<file path="config.mk">
export PLATFORM = ihp-sg13g2
export DESIGN_NAME = fetch_sequencer
export DESIGN_NICKNAME = d
export VERILOG_FILES = /design/src/rtl/fetch_sequencer.sv
export SDC_FILE = /design/constraint.sdc
export NUM_CORES = 1
export LEC_CHECK = 0
export BUFFER_PORTS_ARGS = -buffer_cell sg13g2_buf_2
export CAP_MARGIN = 20
export CELL_PAD_IN_SITES_DETAIL_PLACEMENT = 0
export CELL_PAD_IN_SITES_GLOBAL_PLACEMENT = 1
export CORE_UTILIZATION = 42
export DETAILED_ROUTE_END_ITERATION = 16
export GPL_TIMING_DRIVEN = 0
export PLACE_DENSITY_LB_ADDON = 0.08
export SYNTH_ARGS = -nofsm -noshare
export SYNTH_HDL_FRONTEND = slang
export SYNTH_SLANG_ARGS = --single-unit
</file>
<file path="constraint.sdc">
create_clock -name clk -period 1.4 [get_ports clk]
set_input_delay 0.07 -clock clk [delete_from_list [all_inputs] [get_ports clk]]
set_output_delay 0.07 -clock clk [all_outputs]
set_load 0.005 [all_outputs]
</file>
<file path="src/rtl/fetch_sequencer.sv">
// Instruction-fetch controller: one outstanding imem request, registered output stage
// with a one-entry skid buffer, execute-stage redirect with in-flight squash.
// Optional performance counters are built when FETCH_SEQ_PERF_EN is defined.
module fetch_sequencer #(
  parameter int              WIDTH    = 32,
  parameter logic [WIDTH-1:0] RESET_PC = '0
) (
  input  logic             clk,
  input  logic             rst,
  input  logic             stall_i,
  input  logic             redirect_i,
  input  logic [WIDTH-1:0] redirect_pc_i,
  output logic             imem_req_o,
  output logic [WIDTH-1:0] imem_addr_o,
  input  logic             imem_rvalid_i,
  input  logic [WIDTH-1:0] imem_rdata_i,
  output logic             valid_o,
  output logic [WIDTH-1:0] instr_o,
  output logic [WIDTH-1:0] pc_o,
  output logic [WIDTH-1:0] pc_plus4_o,
  output logic [31:0]      fetch_cnt_o,
  output logic [31:0]      kill_cnt_o
);

  localparam logic [1:0] S_FETCH = 2'd0;
  localparam logic [1:0] S_WAIT  = 2'd1;
  localparam logic [1:0] S_HOLD  = 2'd2;
  localparam logic [1:0] S_KILL  = 2'd3;

  localparam logic [WIDTH-1:0] PC_STEP = WIDTH'(3'd4);

  logic [1:0]       state_r;
  logic [1:0]       state_nxt_s;
  logic [WIDTH-1:0] pc_r;
  logic             valid_r;
  logic [WIDTH-1:0] instr_r;
  logic [WIDTH-1:0] pc_out_r;
  logic [WIDTH-1:0] skid_instr_r;
  logic [WIDTH-1:0] skid_pc_r;

  logic consume_s;
  logic resp_s;
  logic load_out_s;
  logic load_skid_s;
  logic unload_skid_s;

  assign consume_s     = valid_r & ~stall_i;
  assign resp_s        = (state_r == S_WAIT) & imem_rvalid_i & ~redirect_i;
  assign load_out_s    = resp_s & (~valid_r | consume_s);
  assign load_skid_s   = resp_s & valid_r & ~consume_s;
  assign unload_skid_s = (state_r == S_HOLD) & consume_s & ~redirect_i;

  // Next-state selection; redirect overrides the normal flow.
  always_comb begin
    state_nxt_s = state_r;
    if (redirect_i) begin
      // A response still owed by memory must be absorbed in KILL before refetching.
      if (((state_r == S_WAIT) || (state_r == S_KILL)) && !imem_rvalid_i) begin
        state_nxt_s = S_KILL;
      end else begin
        state_nxt_s = S_FETCH;
      end
    end else begin
      case (state_r)
        S_FETCH: state_nxt_s = S_WAIT;
        S_WAIT: begin
          if (imem_rvalid_i) begin
            state_nxt_s = load_skid_s ? S_HOLD : S_FETCH;
          end else begin
            state_nxt_s = S_WAIT;
          end
        end
        S_HOLD: begin
          if (consume_s) begin
            state_nxt_s = S_FETCH;
          end else begin
            state_nxt_s = S_HOLD;
          end
        end
        S_KILL: begin
          if (imem_rvalid_i) begin
            state_nxt_s = S_FETCH;
          end else begin
            state_nxt_s = S_KILL;
          end
        end
        default: state_nxt_s = S_FETCH;
      endcase
    end
  end

  // FSM state and fetch PC.
  always_ff @(posedge clk) begin
    if (rst) begin
      state_r <= S_FETCH;
      pc_r    <= RESET_PC;
    end else begin
      state_r <= state_nxt_s;
      if (redirect_i) begin
        pc_r <= redirect_pc_i;
      end else if (resp_s) begin
        pc_r <= pc_r + PC_STEP;
      end
    end
  end

  // Output register: load from memory, refill from skid, or drain on consume.
  always_ff @(posedge clk) begin
    if (rst || redirect_i) begin
      valid_r  <= 1'b0;
      instr_r  <= '0;
      pc_out_r <= '0;
    end else if (load_out_s) begin
      valid_r  <= 1'b1;
      instr_r  <= imem_rdata_i;
      pc_out_r <= pc_r;
    end else if (unload_skid_s) begin
      valid_r  <= 1'b1;
      instr_r  <= skid_instr_r;
      pc_out_r <= skid_pc_r;
    end else if (consume_s) begin
      valid_r  <= 1'b0;
    end
  end

  // Skid register captures a response that arrives while decode is stalled.
  always_ff @(posedge clk) begin
    if (rst || redirect_i) begin
      skid_instr_r <= '0;
      skid_pc_r    <= '0;
    end else if (load_skid_s) begin
      skid_instr_r <= imem_rdata_i;
      skid_pc_r    <= pc_r;
    end
  end

  assign imem_req_o  = (state_r == S_FETCH) & ~redirect_i & ~rst;
  assign imem_addr_o = pc_r;
  assign valid_o     = valid_r;
  assign instr_o     = instr_r;
  assign pc_o        = pc_out_r;
  assign pc_plus4_o  = pc_out_r + PC_STEP;

`ifdef FETCH_SEQ_PERF_EN
  logic [31:0] fetch_cnt_r;
  logic [31:0] kill_cnt_r;
  logic        drop_s;

  assign drop_s = imem_rvalid_i &
                  ((state_r == S_KILL) | ((state_r == S_WAIT) & redirect_i));

  // Delivered and discarded instruction counters, free-running with wrap.
  always_ff @(posedge clk) begin
    if (rst) begin
      fetch_cnt_r <= 32'h0;
      kill_cnt_r  <= 32'h0;
    end else begin
      if (consume_s) begin
        fetch_cnt_r <= fetch_cnt_r + 32'd1;
      end
      if (drop_s) begin
        kill_cnt_r <= kill_cnt_r + 32'd1;
      end
    end
  end

  assign fetch_cnt_o = fetch_cnt_r;
  assign kill_cnt_o  = kill_cnt_r;
`else
  assign fetch_cnt_o = 32'h0;
  assign kill_cnt_o  = 32'h0;
`endif

endmodule

</file>
==> results.md, run 1 <==
- Reg-to-Reg End: imem_addr_o[23]
- Core footprint: around 38000 um2
- Largest net degree at the start of global routing: 17
- Max-slew headroom: approximately nine tenths
- Sequential-to-total area share from yosys stat: 49.7%
- Dpl ws: -0.532 ns
- DIE AREA: roughly 53000 um2
- Tot Pwr: ~12 mW
- Endpoints failing setup: 22
- RSZ-0062 raised after global routing: true
- Register bit total from synthesis: between 150 and 200
- Initial core utilization: about 43%
- DR DRC count: 0
- Num rows: 51
- Num tapcells: 0
- Wl on Metal2: approximately 24000 um
- Synth Instances: between 1000 and 1500
- Min Tclk post-route: 1.72 ns
- Final wirelength: 45200 um
- Failing checks: fanout limit, setup timing
- Htree depth: 5
- GP Congestion: roughly 0.55
- Placed Instance Area: between 15000 and 20000 um2
- Wire per inst: about 27 um
- CP startpoint kind: register
- Critical path class: register to output port
- Fmax: 583 MHz
- Clock Latency Late Sink: between 0.3 and 0.4 ns
- CTS max path bufs: 3
- Worst vdd ir: about 17 mV
- Grt ovf: 0
- Final worst setup slack: -0.316 ns
- Final hold vios: 0
- Worst path arrival time: roughly 1.7 ns
- Maxcap violations: 0
- Final Cycle Share: 123%
- Slew Viols, Final: 0
- Top_reg_cell synth: dfrbpq_1
- P_leak: about 1000 nW
- Cells after DPL: roughly 1500
- Req. time, crit path: between 1 and 1.5 ns
- Iteration-0 DRC Markers: between 400 and 500
- Share of cells above drive strength 1: around 25%
- Final instance area: about 24000 um2
- N_diodes: 0
- Die Y: about 230 um
- Non-Filler Instances: 1677
- Routed Antenna Nets: 0
- Vias in the first global route: around 9000
- Hold path endpoint: imem_addr_o[30]
- Status: complete, but fails checks
- Top Ports: 263
- Total number of vias: around 8900
- Layout Nets: around 1700
- FF-to-FF Start: state_r[0]
- Area overhead of the layout relative to synthesis: 49.6%
- Vias per Instance: 5.28
- Die Wd: about 230 um
- Initial antenna violation count: 0
- Metal4 Routed Length: between 900 and 1000 um
- Crit path max fanout: 7
- Root buffer cell: buf_8
- Yosys warning total: 1
- Worst Tran Pin Value: 0.277 ns
- Max-fanout violation count: 1
- Final HPWL DP: roughly 35000 um
- Drt first pass iters: 5
- Syn Area/Cell: roughly 16 um2
- Sink Count: ~160
- Routed wl Metal3: just over 20000 um
- TritonCTS Buffers: 49
- First-pass GRT wire length: about 67000 um
- Worst hold slack: 0.0237 ns
- Port Buffers: 197
- Reg clk slew, reported paths: about 0.030 ns
- P per Cell Area: 509 nW/um2
- Post-layout util: 64.0%
- R2R depth: 9
- Synth cell types: 37
- CP Capture Type: output port
- Worst Hold Class: primary input to register
- Hold depth: 3
- Setup TNS Final: -5.03 ns
- Worst Skew: around 0.0082 ns
- Hold Crit Start: rst
- Total Routing Usage GR: a little over a tenth
- R2R setup slack: -0.02 ns
- Post-Syn Area: roughly 16000 um2
- CTS tree: built
state kept, by name, summed over array words and instances, names as in the netlist:
name,flops
instr_o,32
skid_instr_r,32
pc_o,32
state_r,2
valid_o,1
imem_addr_o,32
skid_pc_r,32
synth_stat cells, types with 4 or more instances:
| library cell | n | area share, % |
|---|---|---|
| a22oi_1 | 47 | 3.2 |
| xnor2_1 | 40 | 3.6 |
| nand4_1 | 14 | 0.95 |
| inv_1 | 16 | 0.54 |
| and3_1 | 5 | 0.40 |
| nor3_2 | 5 | 0.51 |
| buf_2 | 20 | 1.1 |
| and4_1 | 7 | 0.63 |
| buf_1 | 105 | 4.7 |
| nor2b_1 | 4 | 0.23 |
| mux2_1 | 23 | 2.6 |
| or2_1 | 7 | 0.40 |
| a21oi_1 | 141 | 8.0 |
| dfrbpq_1 | 163 | 50 |
| nor4_1 | 6 | 0.41 |
| buf_4 | 13 | 1.2 |
| nand3_1 | 23 | 1.3 |
| or3_1 | 5 | 0.40 |
| nor3_1 | 24 | 1.4 |
| buf_8 | 12 | 1.8 |
| nand2b_1 | 6 | 0.34 |
| nor4_2 | 12 | 1.6 |
| xor2_1 | 4 | 0.36 |
| o21ai_1 | 19 | 1.1 |
| nand2_1 | 210 | 9.5 |
| nor2_1 | 54 | 2.4 |
power breakdown:
group          switching [mW]  internal [mW]  total (mW)
sequential             0.0565           6.40        6.46
combinational           0.402          0.384       0.786
clock                    1.60           3.39        4.99
total                    2.05           10.2        12.2
cell type report:
cell class | count | area (um2)
Fill cell | 1939 | 13500
Sequential cell | 163 | 8020
Multi-Input combinational cell | 668 | 6590
Timing Repair Buffer | 403 | 4590
Tie cell | 227 | 1650
Buffer | 146 | 1550
Clock buffer | 49 | 1500
Inverter | 18 | 103
Clock inverter | 3 | 16.3
critical path: stages (launching register included):
cell      delay, ns
dfrbpq_2       0.19
nand4_1        0.11
buf_2          0.11
nor3_2         0.15
buf_2          0.13
and4_1         0.18
buf_8          0.10
buf_1          0.07
nand2_2        0.05
xnor2_1        0.09
buf_2          0.09
cell usage in the layout (no fill, tap or decap), types with 40 or more instances in the layout:
master	n
nor2_1	52
dlygate4sd3_1	67
tielo	64
nand2_1	206
tiehi	163
buf_2	233
buf_1	177
dfrbpq_1	143
xnor2_1	40
a21oi_1	136
buf_8	73
a22oi_1	47
worst max path at each step:
stage	startpoint	endpoint	slack (ns)	depth (start not counted)
after global placement	pc_o[3]	pc_plus4_o[15]	-0.26	7
final	pc_o[9]	pc_plus4_o[29]	-0.32	10
after global routing	pc_o[11]	pc_plus4_o[31]	-0.48	8
after CTS	pc_o[6]	pc_plus4_o[31]	-0.39	10
after detailed placement	valid_o	pc_o[30]	-0.53	10
after floorplan	imem_addr_o[18]	imem_addr_o[30]	0.09	7
cells by family after synthesis:
family,count (synthesis),share of synthesized area [%]
AO/OA/AOI/OAI,209,12.4
XOR/XNOR,44,3.98
flip-flops,163,49.7
AND/OR/NAND/NOR,392,21.2
multiplexers,23,2.60
other,2,0.0904
buffers and inverters,170,10.0
repair_timing:
action	4_1_cts	5_1_grt
gates resized for setup	120	64
hold endpoints to repair	99	0
setup buffers	41	38
pin swaps	30	30
endpoints found under the setup margin	165	159
hold buffers	67	0
per-layer routing:
layer	GRT usage [%]	vias up	share of wire [%]
Metal1	-	4594	-
Metal5	0	-	0
Metal2	27.0	4107	53
Metal4	0.0894	0	2.1
Metal3	17.7	151	45
Note: power is estimated with default switching activity, not from simulation.
==> inputs of run 2 (changes only) <==
--- a/config.mk
+++ b/config.mk
@@ -12,7 +12,7 @@
 export CORE_UTILIZATION = 42
 export DETAILED_ROUTE_END_ITERATION = 16
 export GPL_TIMING_DRIVEN = 0
-export PLACE_DENSITY_LB_ADDON = 0.08
+export PLACE_DENSITY = 0.85
 export SYNTH_ARGS = -nofsm -noshare
 export SYNTH_HDL_FRONTEND = slang
 export SYNTH_SLANG_ARGS = --single-unit
==> results.md, run 2 (synthesis gave the netlist of run 1 again) <==
- Reg clk slew, reported paths: around 0.030 ns
- CTS max path bufs: 3
- Maxcap violations: 0
- Min Tclk post-route: about 1.7 ns
- Commonest non-fill, non-tap cell in the layout: buf_2
- TritonCTS Buffers: 49
- N_diodes: 0
- Vias per Instance: about 5.3
- Metal3 usage in global routing: 16.5%
- Final wirelength: ~45000 um
- Initial core utilization: between 40% and 50%
- P_leak: between 1000 and 1500 nW
- Drt first pass iters: 4
- Worst vdd ir: 14.5 mV
- Worst path arrival time: 1.66 ns
- Max-fanout violation count: 1
- Most frequent cells in the layout: 235 x buf_2, 189 x nand2_1, 172 x buf_1
- Root buffer cell: buf_8
- Core footprint: between 30000 and 40000 um2
- Req. time, crit path: around 1.3 ns
- CP max stage cell: dfrbpq_2
- Sequential Power Share: around 53%
- Area overhead of the layout relative to synthesis: 51.2%
- Switching power: 2.05 mW
- Die Y: 231 um
- Port Buffers: roughly 200
- Vias in the first global route: 9131
- Final HPWL DP: between 30000 and 40000 um
- Total number of vias: 8843
- Max-slew headroom: between 80% and 90%
- Failing checks: fanout limit, setup timing
- Initial antenna violation count: 0
- Critical path class: register to output port
- CP startpoint kind: register
- FF+latch area: roughly 8000 um2
- Non-Filler Instances: between 1500 and 2000
- P per Cell Area: between 500 and 600 nW/um2
- Iteration-0 DRC Markers: 530
- Worst Hold Class: primary input to register
- Area of the multi-input gates: roughly 6700 um2
- Slew Viols, Final: 0
- Final worst setup slack: -0.326 ns
- Endpoints failing setup: 21
- Worst Skew: about 0.0062 ns
- Largest net degree at the start of global routing: 17
- Logic pwr share: 6.5%
- Num tapcells: 0
- Int Pwr: around 10 mW
- Sink Count: ~160
- Switching Share: between 15 and 20%
- DIE AREA: 53100 um2
- Fillers: roughly 1900
- Final Cycle Share: 123%
- Wire per inst: around 27 um
- CTS tree: built
- Metal4 usage: less than 1%
- Worst path max stage delay: 0.19 ns
- Final hold vios: 0
- Status: complete, but fails checks
- Hold Crit Start: rst
- Htree depth: 5
- Fmax: approximately 580 MHz
- Clock Latency Late Sink: 0.37 ns
- Grt ovf: 0
- Worst Tran Pin Value: 0.316 ns
- Layout Nets: between 1500 and 2000
- CP Cell Sequence: buf_8 > nand4_1 > buf_2 > nor3_2 > buf_1 > and4_1 > buf_8 > nand4_1 > xnor2_1 > buf_2
- Share of cells above drive strength 1: 26.7%
- Clk pwr share: between 40% and 50%
- Tot Pwr: 12.2 mW
- CP Capture Type: output port
- RSZ-0062 raised after global routing: true
- Total Routing Usage GR: 11.0%
- DR DRC count: 0
- Cells after DPL: 1492
- Crit path max fanout: 7
- Num rows: about 50
- Die Wd: between 200 and 250 um
- First-pass GRT wire length: approximately 67000 um
- Top Ports: ~260
- Setup TNS Final: -5.23 ns
- FF-to-FF Start: imem_addr_o[13]
- Crit path from: pc_o[6]
- GRT Max-Usage Layer: Metal2
- Routed Antenna Nets: 0
- Metal2 GRT Util: roughly 28%
- GP Congestion: roughly 0.54
-- run 2: cell type report --
class / count / area share (%)
Inverter: 18 / 0.426
Clock inverter: 3 / 0.0672
Clock buffer: 49 / 6.19
Multi-Input combinational cell: 668 / 27.5
Buffer: 147 / 6.73
Tie cell: 227 / 6.78
Sequential cell: 163 / 33.0
Timing Repair Buffer: 399 / 19.2
-- run 2: metrics by stage --
| stage | hold slack [ns] | util, % | instance area (um2) | setup WS (ns) |
|---|---|---|---|---|
| floorplan | 0.176 | - | 17700 | 0.0907 |
| global placement | 0.248 | 51.8 | 19500 | -0.229 |
| global route | 0.00732 | 64.6 | 24300 | -0.474 |
| detailed placement | 0.225 | 53.1 | 20000 | -0.572 |
| CTS | 0.0633 | 62.9 | 23600 | -0.375 |
| finish | 0.0278 | 64.6 | 24300 | -0.326 |
-- run 2: repair_timing --
action,4_1_cts,5_1_grt
hold buffers,67,0
pin swaps,38,29
resized for setup,148,68
endpoints found under the setup margin,174,165
setup buffers,43,36
endpoints found under the hold margin,99,0
-- run 2: per-layer routing --
metal / routed length (um) / vias to the layer above / share of wire (%)
Metal4: 1280 / 0 / 2.9
Metal2: 24600 / 4052 / 55
Metal1: - / 4584 / -
Metal3: 18700 / 207 / 42
Metal5: 0 / - / 0
-- run 2: path summary, 6_finish.rpt --
path,to,slack [ns],cells past startpoint
setup / recovery,pc_plus4_o[28],-0.33,10
hold / removal,imem_addr_o[30],0.03,3
setup reg to reg,imem_addr_o[27],0.04,8
hold reg to reg,instr_o[29],0.29,2
-- run 2: worst max-delay path, delay by kind of cell, from the launching register on --
family,cells,cell delay (ns)
and+or+nand+nor,4,0.50
xor gates and xnor gates,1,0.12
buffers and inverters,5,0.46
DFF,1,0.19
-- run 2: power by group through the flow --
stage | clock network (mW) | registers, mW | logic (mW)
2_1_floorplan | 0 | 6.49 | 0.342
3_3_place_gp | 0 | 6.50 | 0.560
3_5_place_dp | 0 | 6.50 | 0.599
4_1_cts | 5.02 | 6.46 | 0.750
5_1_grt | 5.23 | 6.46 | 0.879
6_report | 4.99 | 6.46 | 0.799
==> inputs of run 3 (changes only) <==
--- a/config.mk
+++ b/config.mk
@@ -12,7 +12,8 @@
 export CORE_UTILIZATION = 42
 export DETAILED_ROUTE_END_ITERATION = 16
 export GPL_TIMING_DRIVEN = 0
-export PLACE_DENSITY = 0.85
+export MAX_ROUTING_LAYER = Metal4
+export PLACE_DENSITY = 0.84
 export SYNTH_ARGS = -nofsm -noshare
 export SYNTH_HDL_FRONTEND = slang
 export SYNTH_SLANG_ARGS = --single-unit
==> results.md, run 3 (synthesis gave the netlist of run 1 again) <==
- Worst path max stage delay: 0.25 ns
- CTS max path bufs: 3
- Switching Share: around 17%
- Metal4 Routed Length: 1090 um
- Fmax: between 500 and 600 MHz
- Clock Latency Late Sink: between 0.3 and 0.4 ns
- P_leak: ~1000 nW
- Die Y: around 230 um
- Vias per Instance: between 5 and 6
- Drt first pass iters: 4
- Critical path class: register to output port
- Initial core utilization: between 40% and 50%
- DIE AREA: approximately 53000 um2
- Clk pwr share: ~41%
- Routed Antenna Nets: 0
- Endpoints failing setup: 23
- Worst Tran Pin Value: 0.337 ns
- Core footprint: 37600 um2
- Worst vdd ir: between 20 and 25 mV
- Wire per inst: ~26 um
- Iteration-0 DRC Markers: 428
- CTS tree: built
- Max-fanout violation count: 1
- Min Tclk post-route: 1.72 ns
- CP max stage cell: dfrbpq_1
- Worst Skew: roughly 0.014 ns
- Wl on Metal2: around 24000 um
- Routed wl Metal3: 18700 um
- Sequential Power Share: a little over half
- Tot Pwr: approximately 12 mW
- Htree depth: 5
- Grt ovf: 0
- Int Pwr: just over 10 mW
- CP Cell Sequence: nand3_1 > nor3_2 > and4_1 > buf_8 > nand3_1 > xnor2_1 > buf_2
- DR DRC count: 0
- Area overhead of the layout relative to synthesis: 51.2%
- Final HPWL DP: approximately 33000 um
- Max-slew headroom: roughly 87%
- Initial antenna violation count: 0
- Final worst setup slack: -0.317 ns
- Maxcap violations: 0
- CP startpoint kind: register
- P per Cell Area: roughly 500 nW/um2
- CP Capture Type: output port
- Crit path buffers/inverters: 2
- Largest net degree at the start of global routing: 17
- Root buffer cell: buf_8
- Slew Viols, Final: 0
- Reg clk slew, reported paths: 0.03 ns
- Switching power: roughly 2 mW
- TritonCTS Buffers: 49
- Crit-path leading delay family: simple AND/OR/NAND/NOR gates
- Worst hold slack: between 0.02 and 0.03 ns
- Status: complete, but fails checks
- Final hold vios: 0
- CP dominant cell by count: nand3_1
- Final Cycle Share: 123%
- Total Routing Usage GR: roughly 15%
- GP Congestion: 0.665
- N_diodes: 0
- Final wirelength: around 44000 um
- Top Ports: 263
- Post-layout util: approximately 65%
- Logic pwr share: under 10%
- Layout Nets: between 1500 and 2000
- Worst path arrival time: 1.65 ns
- First-pass GRT wire length: 65500 um
- Num tapcells: 0
- Failing checks: fanout limit, setup timing
- Commonest non-fill, non-tap cell in the layout: buf_2
- Total number of vias: 8637
- Most frequent cells in the layout: 234 x buf_2, 203 x nand2_1, 184 x buf_1
- Port Buffers: about 200
- Sink Count: roughly 160
- Vias in the first global route: between 9000 and 10000
- Setup TNS Final: -4.89 ns
- Req. time, crit path: 1.33 ns
- Worst Hold Class: primary input to register
- Share of cells above drive strength 1: between 20% and 30%
- Crit path max fanout: 7
- RSZ-0062 raised after global routing: true
- Die Wd: about 230 um
- Num rows: 51
==> run 3: metrics by stage <==
step | worst slack, ns | cells | instance area, um2
floorplan | 0.0907 | 1228 | 17700
global placement | -0.213 | 1425 | 19500
CTS | -0.405 | 1645 | 23500
finish | -0.317 | 1689 | 24300
detailed placement | -0.555 | 1492 | 20000
global route | -0.485 | 1689 | 24300
==> run 3: worst paths after layout <==
| path | startpoint | to | slack [ns] | cells past startpoint |
|---|---|---|---|---|
| min | rst | state_r[0] | 0.03 | 3 |
| max reg2reg | state_r[1] | imem_addr_o[13] | 0 | 10 |
| min reg2reg | instr_o[18] | instr_o[18] | 0.29 | 2 |
| max | pc_o[12] | pc_plus4_o[27] | -0.32 | 7 |
==> run 3: tightest hold or removal path: cells and delay by family <==
family	cells	cell delay, ns
buffers and inverters	2	0.20
AO/OA/AOI/OAI	1	0.09
==> run 3: final cells by class <==
class	instances	area [um2]
Inverter	18	103
Clock buffer	49	1500
Timing Repair Buffer	418	4840
Clock inverter	3	16.3
Sequential cell	163	8040
Buffer	143	1520
Multi-Input combinational cell	668	6610
Tie cell	227	1650
Fill cell	1938	13300
==> run 3: metal layers <==
layer	vias up	share of wire [%]	GRT usage, %
Metal1	4614	-	-
Metal2	3888	55	27.3
Metal3	135	43	16.4
Metal4	0	2.5	0.366
Metal5	-	0	-
==> run 3: power by group through the flow <==
stage	clock network, mW	logic, mW	registers, mW
finish	4.98	0.785	6.46
global route	5.25	0.869	6.47
CTS	5.04	0.748	6.46
detailed placement	0	0.598	6.51
global placement	0	0.560	6.50
floorplan	0	0.342	6.49
==> run 3: repair_timing <==
| action | 4_1_cts | 5_1_grt |
|---|---|---|
| hold endpoints to repair | 99 | 1 |
| setup endpoints to repair | 174 | 160 |
| resized for setup | 135 | 73 |
| setup buffers | 44 | 52 |
| pin swaps | 32 | 35 |
| hold buffers | 67 | 3 |
